## src/rtl/arbitro_memoria_imagenes.sv

```systemverilog
// -----------------------------------------------------------------------------
// arbitro_memoria_imagenes
//
// Shares one single-port synchronous image memory between the VGA pixel-fetch
// path and a host update port. During active video the memory address follows
// the image-position decoder. Host reads and writes are granted only during
// blanking through a req/ack handshake. A host access that is already running
// always finishes. Any video cycle it displaces returns a black pixel and is
// counted in a saturating conflict counter.
//
// Ports
//   reloj, resetM       clock (rising edge) / asynchronous active-low reset
//   video_on, dir_vid   active-video flag and pixel address from the decoder
//   dato_vid            pixel to the colour mixer, 0 when not valid
//   vid_valido          video_on delayed to line up with dato_vid (3 cycles)
//   req_w, we_w, dir_w  host request, write/read select, address
//   dato_w              host write data
//   ack_w               one-cycle completion pulse
//   dato_r              host read data, held until the next read completes
//   mem_dir/we/din      registered memory address, write enable, write data
//   mem_dout            memory read data, one cycle after mem_dir
//   conflictos          saturating count of video cycles lost to the host
// -----------------------------------------------------------------------------
module arbitro_memoria_imagenes #(
  parameter int AW = 9,
  parameter int DW = 12
) (
  input  logic          reloj,
  input  logic          resetM,
  input  logic          video_on,
  input  logic [AW-1:0] dir_vid,
  output logic [DW-1:0] dato_vid,
  output logic          vid_valido,
  input  logic          req_w,
  input  logic          we_w,
  input  logic [AW-1:0] dir_w,
  input  logic [DW-1:0] dato_w,
  output logic          ack_w,
  output logic [DW-1:0] dato_r,
  output logic [AW-1:0] mem_dir,
  output logic          mem_we,
  output logic [DW-1:0] mem_din,
  input  logic [DW-1:0] mem_dout,
  output logic [7:0]    conflictos
);

  typedef enum logic [1:0] {
    REPOSO   = 2'd0,
    ESCRIBE  = 2'd1,
    LEE_DIR  = 2'd2,
    LEE_DATO = 2'd3
  } estado_t;

  estado_t       estado_q, estado_d;
  logic [AW-1:0] mem_dir_q, mem_dir_d;
  logic          mem_we_q, mem_we_d;
  logic [DW-1:0] mem_din_q, mem_din_d;
  logic          ack_w_q, ack_w_d;
  logic [DW-1:0] dato_r_q, dato_r_d;
  logic [DW-1:0] dato_vid_q, dato_vid_d;
  logic          vid_valido_q, vid_valido_d;
  logic [1:0]    v_q, v_d;        // video_on delayed by 1 and 2 cycles
  logic [1:0]    pix_q, pix_d;    // same, but only for slots the video path owned
  logic [7:0]    conflictos_q, conflictos_d;

  logic concede;
  logic conflicto;

  // The ack_w term keeps a host that is still holding req_w in the ack cycle
  // from being granted a second, duplicate access.
  assign concede   = (estado_q == REPOSO) && req_w && !video_on && !ack_w_q;
  assign conflicto = video_on && (estado_q != REPOSO);

  // NOTE: every signal gets a default at the top of always_comb so no path
  // leaves it unassigned; a missing default would infer a latch.
  always_comb begin
    estado_d     = estado_q;
    mem_dir_d    = dir_vid;
    mem_we_d     = 1'b0;
    mem_din_d    = mem_din_q;
    ack_w_d      = 1'b0;
    dato_r_d     = dato_r_q;
    conflictos_d = conflictos_q;

    case (estado_q)
      REPOSO: begin
        if (concede) begin
          mem_dir_d = dir_w;
          if (we_w) begin
            estado_d  = ESCRIBE;
            mem_we_d  = 1'b1;
            mem_din_d = dato_w;
          end else begin
            estado_d  = LEE_DIR;
          end
        end
      end
      ESCRIBE: begin
        estado_d = REPOSO;
        ack_w_d  = 1'b1;
      end
      LEE_DIR: begin
        // Hold the host address while the memory returns its data.
        estado_d  = LEE_DATO;
        mem_dir_d = mem_dir_q;
      end
      LEE_DATO: begin
        estado_d = REPOSO;
        dato_r_d = mem_dout;
        ack_w_d  = 1'b1;
      end
      default: estado_d = REPOSO;
    endcase

    // Video pipeline: address in n, memory address in n+1, data in n+2,
    // registered pixel in n+3. A slot taken by the host carries a 0 pixel.
    v_d          = {v_q[0], video_on};
    pix_d        = {pix_q[0], video_on && (estado_q == REPOSO)};
    vid_valido_d = v_q[1];
    dato_vid_d   = pix_q[1] ? mem_dout : '0;

    if (conflicto && (conflictos_q != 8'hFF)) begin
      conflictos_d = conflictos_q + 8'd1;
    end
  end

  // NOTE: sequential state uses non-blocking assignments only, so every flop
  // samples the values from before the edge regardless of statement order.
  always_ff @(posedge reloj or negedge resetM) begin
    if (!resetM) begin
      estado_q     <= REPOSO;
      mem_dir_q    <= '0;
      mem_we_q     <= 1'b0;
      mem_din_q    <= '0;
      ack_w_q      <= 1'b0;
      dato_r_q     <= '0;
      dato_vid_q   <= '0;
      vid_valido_q <= 1'b0;
      v_q          <= '0;
      pix_q        <= '0;
      conflictos_q <= '0;
    end else begin
      estado_q     <= estado_d;
      mem_dir_q    <= mem_dir_d;
      mem_we_q     <= mem_we_d;
      mem_din_q    <= mem_din_d;
      ack_w_q      <= ack_w_d;
      dato_r_q     <= dato_r_d;
      dato_vid_q   <= dato_vid_d;
      vid_valido_q <= vid_valido_d;
      v_q          <= v_d;
      pix_q        <= pix_d;
      conflictos_q <= conflictos_d;
    end
  end

  assign mem_dir    = mem_dir_q;
  assign mem_we     = mem_we_q;
  assign mem_din    = mem_din_q;
  assign ack_w      = ack_w_q;
  assign dato_r     = dato_r_q;
  assign dato_vid   = dato_vid_q;
  assign vid_valido = vid_valido_q;
  assign conflictos = conflictos_q;

endmodule
```

## config.mk

```make
export PLATFORM = ihp-sg13g2
export DESIGN_NAME = arbitro_memoria_imagenes
export DESIGN_NICKNAME = d
export VERILOG_FILES = /design/src/rtl/arbitro_memoria_imagenes.sv
export SDC_FILE = /design/constraint.sdc
export NUM_CORES = 1
export LEC_CHECK = 0
export BUFFER_PORTS_ARGS = -buffer_cell sg13g2_buf_2
export CAP_MARGIN = 20
export CORE_MARGIN = 25
export CORE_UTILIZATION = 30
export DETAILED_ROUTE_END_ITERATION = 7
export GPL_ROUTABILITY_DRIVEN = 0
export GPL_TIMING_DRIVEN = 0
export PLACE_DENSITY_LB_ADDON = 0.15
export SLEW_MARGIN = 20
export SYNTH_ARGS = -nofsm -noshare
export SYNTH_HDL_FRONTEND = slang
export SYNTH_SLANG_ARGS = --single-unit
export TNS_END_PERCENT = 20
```

## constraint.sdc

```tcl
create_clock -name reloj -period 2.2 [get_ports reloj]
set_clock_uncertainty 0.2 [all_clocks]
set_input_delay 0.11 -clock reloj [delete_from_list [all_inputs] [get_ports reloj]]
set_output_delay 0.11 -clock reloj [all_outputs]
set_load 0.05 [all_outputs]
```

# ---- After elaboration in Yosys (flattened, before gate mapping)
# Index checks and enable logic that the tools add are counted.
dict set report word_totals {
  elab_cells 39
  regBits 62
  input_bits 47
  output_inout_bits 56
}
dict set report op_classes {
  muxes 10
  eq_ne 5
  n_reduce_logical 12
  addsub 1
}
# op count
set ops {}
lappend ops {{$pmux 9 s2} 1}
lappend ops {{$mux 12} 1}
lappend ops {{$mux 9} 1}
lappend ops {{$add 8x1->8 const B} 1}
lappend ops {{$ne 8x8->1 const B} 1}
lappend ops {{$logic_and 1x1->1} 6}
lappend ops {{$pmux 2 s3} 1}
lappend ops {{$eq 2x2->1 const B} 2}
lappend ops {{$mux 1} 4}
lappend ops {{$mux 2} 2}
lappend ops {{$reduce_and 3->1} 1}
lappend ops {{$eq 2x1->1 const B} 1}
lappend ops {{$logic_not 1->1} 2}
lappend ops {{$logic_not 2->1} 1}
lappend ops {{$ne 2x2->1 const B} 1}
lappend ops {{$reduce_bool 2->1} 1}
lappend ops {{$reduce_or 2->1} 1}

# ---- Logic depth before layout (Yosys ltp)
# Gate-level depths: netlist (run 1).
dict set report depth {
  depth_word 6
  depth_mapped 6
  mapped_depth_nobuf 3
}

# ---- Worst setup path after synthesis (run 1)
# Ideal clock, no wire load.
dict set report synth_timing {
  path_type {flip-flop to flip-flop}
  start {register conflictos_q[2] (netlist: conflictos[2])}
  end {register conflictos_q[6] (netlist: conflictos[6])}
  stages_incl_launch_ff 4
  t_required_ns 1.876
  slack_ns 0.934
  arrival_time_ns 0.942
  setup_time_ns 0.124
  synth_period_minus_slack_ns 1.266
  path_buffers 0
  cell_sequence {dfrbpq_1 nand4_1 nor3_1 mux2_1}
}
dict set report synth_via {
  elab_chain_len 2
  word_cells_on_any_way 3
  cone_classes {add/sub: 1; eq/ne: 1; reduce/logical: 1}
}
# item line_no
set synth_rtl {}
lappend synth_rtl {{start: declaration} 64} ;# logic [7:0] conflictos_q, conflictos_d;
lappend synth_rtl {{start signal: assignment} 153} ;# conflictos_q <= conflictos_d;
lappend synth_rtl {{branches (longest 2 deep; another with $add 8x1->8)} -}
# Parallel ways; which one is timed is not known.
# A chain may end at the register's enable or synchronous reset.

# ---- Final worst setup path (run 1)
dict set report layout_timing {
  start {input port req_w}
  end {register mem_dir_q[3] (netlist: mem_dir[3])}
}
dict set report layout_via {
  elab_chain_len 5
}
# item line_no
set layout_rtl {}
lappend layout_rtl {{start: declaration} 34} ;# input logic req_w,
lappend layout_rtl {{$logic_and 1x1->1 (3 in a row)} 71} ;# assign concede = (estado_q == REPOSO) && req_w && !video_on && !ack_w_q;
lappend layout_rtl {{$mux 9} 87} ;# if (concede) begin
lappend layout_rtl {{$pmux 9 s2} 85} ;# case (estado_q)
lappend layout_rtl {{end signal: assignment} 144} ;# mem_dir_q <= mem_dir_d;
lappend layout_rtl {{end: declaration} 55} ;# logic [AW-1:0] mem_dir_q, mem_dir_d;
# No other way between the ends.

==> results by group, run 1 <==
Clock tree
  – Inserted Clock Buffers: 17
  – CTS Sinks: 62
  – Clk slew on worst S/H paths: 0.03 ns
  – Post-cts resize count: 0
  – Clock Latency Late Sink: 0.33 ns
  – Root buffer selected by CTS: buf_4
  – # H-tree levels: 4
  – CTS tree: built
  – CTS max path bufs: 2
  – Cts-stage hold buffer count: 52
  – Post-CTS setup buffer count: 0

Cells and area
  – Nets: 452
  – Fillers: 874
  – Syn-to-layout area delta: 49.8%
  – N_diodes: 0
  – Commonest cells after routing, fill and taps aside: buf_2 (105), dfrbpq_1 (62), dlygate4sd3_1 (52), buf_1 (30), mux2_1 (30)
  – Layout cell share with drive strength beyond 1: 30.9%
  – Final instance area: 7030 um2
  – Leading cell type in the layout, fill and taps excluded: buf_2

STA
  – Final setup fails: 0
  – Worst slew pin tran: 0.331 ns
  – Min Tclk post-route: 1.76 ns
  – Pins over their fanout limit: 1
  – RSZ-0062 raised after global routing: false
  – Count of final max-slew check failures: 0
  – Final-report hold violation count: 0
  – Setup TNS: 0 ns
  – Fin crit share: 80.2%
  – Highest clock rate: 567 MHz
  – Slew HR: 86.8%

Drt
  – Metal3 Wirelength: 5670 um
  – Post-DRT Antenna Nets: 0
  – Metal2 WL: 6010 um
  – Routed Wire Length: 11,800 um
  – Iter 0 DRT Violations: 110
  – DR pass1 iterations: 4
  – DR vias: 2,150
  – Post-DR wirelength/cell: 29.2 um
  – DR vias/cell: 5.31
  – # DRC: 0
  – Metal4 routed WL: 126 um

Floorplan
  – Total die area: 30,700 um2
  – Die W: 175 um
  – Initial Util: 31.2%
  – I/O pins: 103
  – Die Span Y: 175 um
  – Row count: 32
  – Well tap count: 0
  – Core Footprint: 15,000 um2

Critical path
  – Worst R2R Start: estado_q[1]$_DFFE_PN0P_
  – Worst Path Required: 2.21 ns
  – Crit path kind: input port to register
  – Startpoint types: input port
  – Arrival @ worst endpoint: 1.77 ns
  – Worst Path Max Fanout: 8
  – Worst Reg2Reg Path Length in Cells: 8
  – Reg2reg end: mem_dir[8]$_DFFE_PN0N_
  – Critical Path End Type: register
  – Reg2reg setup slack: 0.44 ns

Synthesis
  – Sequential area share after synthesis: 64.7%
  – Mapped Area: 4700 um2
  – Syn_nets: 257
  – Mean Syn Cell Area: 22.4 um2
  – #FFs+latches synth: 62
  – Cell variety after synth: 23
  – Mapped Cells: 210
  – Synth warn: 1

Power and ir drop
  – LEAKAGE: 558 nW
  – VDD IR max: 6180 uV
  – Power Density: 699 nW/um2

Placement
  – Area after DPL: 5780 um2
  – Port Buf Inserts: 102
  – Hpwl dp: 8760 um

Global routing
  – Largest net degree at the start of global routing: 17
  – GRT Total Usage: 5.29%
  – Grt Metal2 use: 12.3%
  – Initial antenna violation count: 0
  – Most Used Layer, Global Route: Metal2
  – Metal4 usage: 0.0579%
  – GR Layer Usage Metal3: 9.12%
  – First-pass GRT wire length: 17,800 um
  – Aggregate global routing overflow: 0
  – Number of global-route vias before repair: 2,458

Hold path
  – Hold_sp: estado_q[0]$_DFFE_PN0P_
  – Hold Path Depth: 0
  – Hold crit path type: register to register
  – Hold Crit Endpoint: ack_w$_DFF_PN0_

Outcome
  – Failing checks: max-fanout violations
  – Outcome: complete, but fails checks

Job
  – Max-cap violations: 0
-- how the worst max path moves through the flow --
stage,start,to,depth (start not counted)
2_1_floorplan,conflictos[2]$_DFFE_PN0P_,conflictos[6]$_DFFE_PN0P_,3
3_3_place_gp,resetM,conflictos[0]$_DFFE_PN0P_,1
4_1_cts,req_w,mem_dir[3]$_DFFE_PN0N_,10
6_report,req_w,mem_dir[3]$_DFFE_PN0N_,10
3_5_place_dp,resetM,dato_r[3]$_DFFE_PN0P_,5
5_1_grt,estado_q[1]$_DFFE_PN0P_,mem_dir[4]$_DFFE_PN0N_,8
-- logic make-up (layout without fill, tap and decap cells) --
family	count (synthesis)	in the layout	share of synthesized area (%)
flip-flops	62	62	64.7
AND/OR/NAND/NOR	74	74	15.1
AO/OA/AOI/OAI	25	25	5.25
multiplexers	30	30	11.6
buffers and inverters	19	214	3.32
-- worst max-delay path, stage by stage --
cell	delay [ns]
dlygate4sd3_1	0.36
buf_2	0.09
nand2b_1	0.06
buf_1	0.10
buf_1	0.16
buf_2	0.12
buf_1	0.16
o21ai_1	0.14
nand3_1	0.09
dlygate4sd3_1	0.38
-- layout make-up --
type / count / area, um2 / share of cell area [%]
sequential: 62 / 3040 / 43.2
clock inverter: 2 / 10.9 / 0.155
buffer: 13 / 123 / 1.75
clock buffer: 17 / 392 / 5.57
inverter: 6 / 32.7 / 0.464
timing repair buffer: 176 / 1930 / 27.5
multi-input combinational: 129 / 1500 / 21.4
-- synthesized netlist by cell type --
library cell  count  area, um2
dfrbpq_1         62       3040
mux2_1           30        544
and2_1           14        127
o21ai_1          12        109
nand2b_1         11       99.8
nand3_1          10       90.7
nor2b_1          10       90.7
a22oi_1           9       97.6
or4_1             9        131
buf_1             8       58.1
nand2_1           7       50.8
inv_1             6       32.7
nor2_1            4       29.0
a21oi_1           3       27.2
buf_2             3       27.2
nand4_1           3       32.7
nor3_1            3       27.2
a21o_1            1       12.7
buf_4             1       14.5
buf_8             1       23.6
nor2_2            1       10.9
or2_1             1       9.07
or3_1             1       12.7
-- layer usage --
layer,vias to the layer above,share of wire (%)
Metal1,1174,-
Metal2,956,51
Metal3,20,48
Metal4,0,1.1
Metal5,-,0
-- flip-flops by register name, summed over array words and instances (netlist names) --
name        cells
ack_w           1
conflictos      8
dato_r         12
dato_vid       12
estado_q        2
mem_din        12
mem_dir         9
mem_we          1
pix_q           2
v_q             2
vid_valido      1
-- where the power goes --
part | internal (mW) | switching [mW] | total, mW
registers | 2.11 | 0.149 | 2.26
clock network | 0.549 | 0.318 | 0.868
logic | 0.704 | 1.08 | 1.78
total | 3.37 | 1.55 | 4.91
-- per-stage QoR --
step                      utilization (%)  cells  total power [mW]  hold slack [ns]  setup WS, ns
after floorplan                         -    210              3.35          -0.0578         0.934
after global placement               37.4    312              3.87          -0.0152         0.834
after detailed placement             38.4    334              3.90          -0.0147         0.750
after CTS                            46.8    405              4.97           0.0101         0.445
after global routing                 46.8    405              5.16           0.0179         0.275
final                                46.8    405              4.91          0.00640         0.437
(Power assumes the default switching activity.)
==> run 2, diff against run 1 <==
Clock period 2.2 ns to 1.44 ns, I/O delays scaled along.
==> results by group, run 2 (synthesized netlist as in run 1, its figures left out) <==
STA
  – Min Tclk post-route: 1.38 ns
  – Setup TNS: 0 ns
  – Worst slew pin tran: 0.331 ns
  – Pins over their fanout limit: 1
  – Fin crit share: 95.8%
  – Highest clock rate: 725 MHz
  – Final-report hold violation count: 0
  – RSZ-0062 raised after global routing: false
  – Slew HR: 86.8%
  – Count of final max-slew check failures: 0
  – Final setup fails: 0

Drt
  – Metal2 WL: 6000 um
  – Metal3 Wirelength: 5690 um
  – DR vias/cell: 5.29
  – Routed Wire Length: 11,800 um
  – # DRC: 0
  – DR pass1 iterations: 4
  – Post-DRT Antenna Nets: 0
  – DR vias: 2,144
  – Iter 0 DRT Violations: 111
  – Metal4 routed WL: 113 um
  – Post-DR wirelength/cell: 29.1 um

Cells and area
  – N_diodes: 0
  – Nets: 452
  – Leading cell type in the layout, fill and taps excluded: buf_2
  – Layout cell share with drive strength beyond 1: 31.4%
  – Syn-to-layout area delta: 50.0%
  – Non-Filler Instances: 405
  – Commonest cells after routing, fill and taps aside: buf_2 (106), dfrbpq_1 (62), dlygate4sd3_1 (52), mux2_1 (30), buf_1 (28)

Placement
  – Inst Count DP: 334
  – Port Buf Inserts: 102
  – Hpwl dp: 8760 um

Critical path
  – Arrival @ worst endpoint: 1.39 ns
  – Worst Path Max Fanout: 6
  – Critical path's slowest cell: dlygate4sd3_1
  – CP most frequent cell: buf_4
  – Worst-path cell chain: buf_4 > nor2_2 > nand4_1 > buf_4 > mux2_1 > dlygate4sd3_1
  – Startpoint types: register
  – CP peak stage delay: 0.38 ns
  – Worst Path Required: 1.45 ns
  – Crit path kind: register to register
  – Critical Path End Type: register

Floorplan
  – I/O pins: 103
  – Initial Util: 31.2%
  – Die Span Y: 175 um
  – Die W: 175 um
  – Row count: 32
  – Total die area: 30,700 um2
  – Well tap count: 0
  – Core Footprint: 15,000 um2

Global routing
  – First-pass GRT wire length: 17,700 um
  – Aggregate global routing overflow: 0
  – GRT Total Usage: 5.28%
  – Largest net degree at the start of global routing: 17
  – Number of global-route vias before repair: 2,447
  – Initial antenna violation count: 0

Power and ir drop
  – LEAKAGE: 558 nW
  – Power Density: 1050 nW/um2
  – Tot Pwr: 7.37 mW
  – VDD IR max: 23,500 uV

Clock tree
  – # H-tree levels: 4
  – CTS tree: built
  – Clk slew on worst S/H paths: 0.03 ns
  – Inserted Clock Buffers: 17
  – CTS max path bufs: 2
  – CTS Sinks: 62
  – Post-CTS setup buffer count: 0
  – Clock Latency Late Sink: 0.33 ns
  – Root buffer selected by CTS: buf_4

Job
  – Max-cap violations: 0

Outcome
  – Failing checks: max-fanout violations
  – Outcome: complete, but fails checks

Hold path
  – Hold crit path type: register to register
## run 2: report_power, final
group | switching [mW] | internal [mW]
Sequential | 0.229 | 3.23
Clock | 0.485 | 0.838
Combinational | 1.63 | 0.954
## run 2: worst paths after layout
check                                        start                endpoint  slack, ns  depth (start not counted)
hold reg to reg            estado_q[0]$_DFFE_PN0P_         ack_w$_DFF_PN0_      0.007                          0
setup / recovery           estado_q[0]$_DFFE_PN0P_  mem_din[2]$_DFFE_PN0P_       0.06                          6
min in group asynchronous                   resetM   dato_vid[5]$_DFF_PN0_       0.08                          3
hold / removal             estado_q[0]$_DFFE_PN0P_         ack_w$_DFF_PN0_      0.007                          0
max in group asynchronous                   resetM   dato_r[3]$_DFFE_PN0P_       0.39                          5
setup reg to reg           estado_q[0]$_DFFE_PN0P_  mem_din[2]$_DFFE_PN0P_       0.06                          6
## run 2: metrics by stage
stage                     util (%)  hold WS [ns]  worst slack [ns]  cell area, um2
after floorplan                  -       -0.0958             0.174            4700
after global placement        37.4       -0.0152             0.112            5620
after detailed placement      38.4       -0.0147            0.0282            5780
after CTS                     46.8        0.0101            0.0285            7030
after global routing          46.8        0.0179          0.000314            7040
final                         46.8       0.00658            0.0600            7040
## run 2: per-layer routing
layer / track usage [%] / vias to the layer above / share of wire, %
Metal5: 0 / - / 0
Metal1: - / 1172 / -
Metal2: 12.3 / 956 / 51
Metal4: 0.0579 / 0 / 0.96
Metal3: 9.10 / 16 / 48
## run 2: critical path: cells and delay by family (launching register included)
kind | cells | cell delay, ns
buf+inv | 3 | 0.58
flops | 1 | 0.17
mux | 1 | 0.13
simple gates | 2 | 0.18
## run 2: layout make-up
| type | instances | area [um2] |
|---|---|---|
| Fill cell | 876 | 8000 |
| Sequential cell | 62 | 3040 |
| Timing Repair Buffer | 176 | 1940 |
| Multi-Input combinational cell | 129 | 1500 |
| Clock buffer | 17 | 392 |
| Buffer | 13 | 129 |
| Inverter | 6 | 32.7 |
| Clock inverter | 2 | 10.9 |
## run 2: timing repair
| action | CTS | global route |
|---|---|---|
| resized for setup | 0 | 3 |
| hold buffers | 52 | 0 |
| setup endpoints to repair | 0 | 12 |
| endpoints found under the hold margin | 52 | 0 |
==> run 3, diff against run 2 <==
Settings changed: GPL_TIMING_DRIVEN 0 to not set, SKIP_CTS_REPAIR_TIMING set to 1.
==> results by group, run 3 (synthesized netlist as in run 1, its figures left out) <==
Outcome
  – Outcome: complete, but fails checks
  – Failing checks: negative hold slack, max-fanout violations

Power and ir drop
  – VDD IR max: 14,800 uV
  – Power Density: 1040 nW/um2
  – LEAKAGE: 564 nW

Critical path
  – Worst R2R Start: estado_q[0]$_DFFE_PN0P_
  – Arrival @ worst endpoint: 1.25 ns
  – Worst Path Max Fanout: 8
  – Critical Path End Type: register
  – Startpoint types: input port
  – Worst Reg2Reg Path Length in Cells: 3
  – Critical Path Sink: mem_dir[8]$_DFFE_PN0N_
  – Reg2reg setup slack: 0.22 ns
  – Crit path kind: input port to register
  – Setup crit start: video_on
  – Worst Path Required: 1.45 ns
  – Reg2reg end: conflictos[6]$_DFFE_PN0P_

Floorplan
  – Well tap count: 0
  – I/O pins: 103
  – Row count: 32
  – Total die area: 30,700 um2
  – Die Span Y: 175 um
  – Die W: 175 um
  – Initial Util: 31.2%
  – Core Footprint: 15,000 um2

STA
  – Final setup fails: 0
  – Highest clock rate: 807 MHz
  – Slew HR: 85.7%
  – Min Tclk post-route: 1.24 ns
  – Setup TNS: 0 ns
  – Fin crit share: 86.1%
  – Final-report hold violation count: 1
  – Count of final max-slew check failures: 0
  – RSZ-0062 raised after global routing: false
  – Pins over their fanout limit: 1
  – Worst hold margin: -0.00819 ns
  – Worst slew pin tran: 0.358 ns

Drt
  – Post-DR wirelength/cell: 28.2 um
  – DR pass1 iterations: 4
  – Iter 0 DRT Violations: 96
  – DR vias/cell: 5.32
  – Post-DRT Antenna Nets: 0
  – DR vias: 2,114
  – Routed Wire Length: 11,200 um
  – # DRC: 0

Cells and area
  – Nets: 444
  – Syn-to-layout area delta: 47.6%
  – Leading cell type in the layout, fill and taps excluded: buf_2
  – N_diodes: 0
  – Commonest cells after routing, fill and taps aside: buf_2 (105), dfrbpq_1 (62), dlygate4sd3_1 (49), mux2_1 (30), buf_1 (26)
  – Fillers: 877
  – Layout cell share with drive strength beyond 1: 31.2%
  – Final instance area: 6930 um2
  – Sequential Area: 3040 um2
  – Util after Layout: 46.1%
  – Multi-input logic area: 1500 um2

Clock tree
  – Inserted Clock Buffers: 17
  – Clk slew on worst S/H paths: 0.03 ns
  – CTS tree: built
  – CTS max path bufs: 2
  – CTS Sinks: 62
  – Root buffer selected by CTS: buf_4
  – Clock Latency Late Sink: 0.33 ns
  – # H-tree levels: 4

Global routing
  – Number of global-route vias before repair: 2,165
  – Largest net degree at the start of global routing: 17
  – Initial antenna violation count: 0
  – Aggregate global routing overflow: 0
  – First-pass GRT wire length: 15,900 um
  – GRT Total Usage: 4.78%

Placement
  – Area after DPL: 5730 um2
  – Hpwl dp: 8360 um
  – Port Buf Inserts: 102

Hold path
  – Hold_sp: pix_q[0]$_DFF_PN0_
  – Hold crit path type: register to register
  – Hold Path Depth: 0

Job
  – Max-cap violations: 0
run 3: worst min-delay path by stage:
stage	slack, ns	end
after global placement	-0.01	vid_valido$_DFF_PN0_
after CTS	-0.34	v_q[0]$_DFF_PN0_
after detailed placement	-0.02	pix_q[1]$_DFF_PN0_
after global routing	0.0006	pix_q[1]$_DFF_PN0_
final	-0.008	pix_q[1]$_DFF_PN0_
after floorplan	-0.1	v_q[0]$_DFF_PN0_
run 3: layer usage:
metal	global-route usage (%)	up-vias	routed length [um]
Metal1	-	1159	-
Metal2	10.9	945	5730
Metal3	8.45	10	5420
Metal4	0	0	44
Metal5	0	-	0
run 3: report_power, final:
group | internal [mW] | switching, mW
logic | 0.869 | 1.57
clock network | 0.839 | 0.477
registers | 3.23 | 0.253
run 3: layout make-up:
class | count | share of cell area (%)
Clock buffer | 17 | 5.65
Timing Repair Buffer | 181 | 28.2
Sequential cell | 62 | 43.8
Inverter | 6 | 0.471
Multi-Input combinational cell | 129 | 21.7
Clock inverter | 2 | 0.157
run 3: critical path, stage by stage:
cell           delay (ns)
dlygate4sd3_1        0.36
buf_2                0.10
buf_1                0.13
buf_1                0.15
buf_1                0.17
or4_1                0.22
nand3_1              0.04
run 3: per-stage QoR:
stage               std cells  power, mW  setup slack [ns]  hold slack (ns)
floorplan                 210       5.12             0.174          -0.0958
global placement          329       5.90             0.232          -0.0144
detailed placement        329       5.91             0.221          -0.0158
CTS                       348       7.25             0.214           -0.340
global route              397       7.61             0.135         0.000596
finish                    397       7.24             0.200         -0.00819
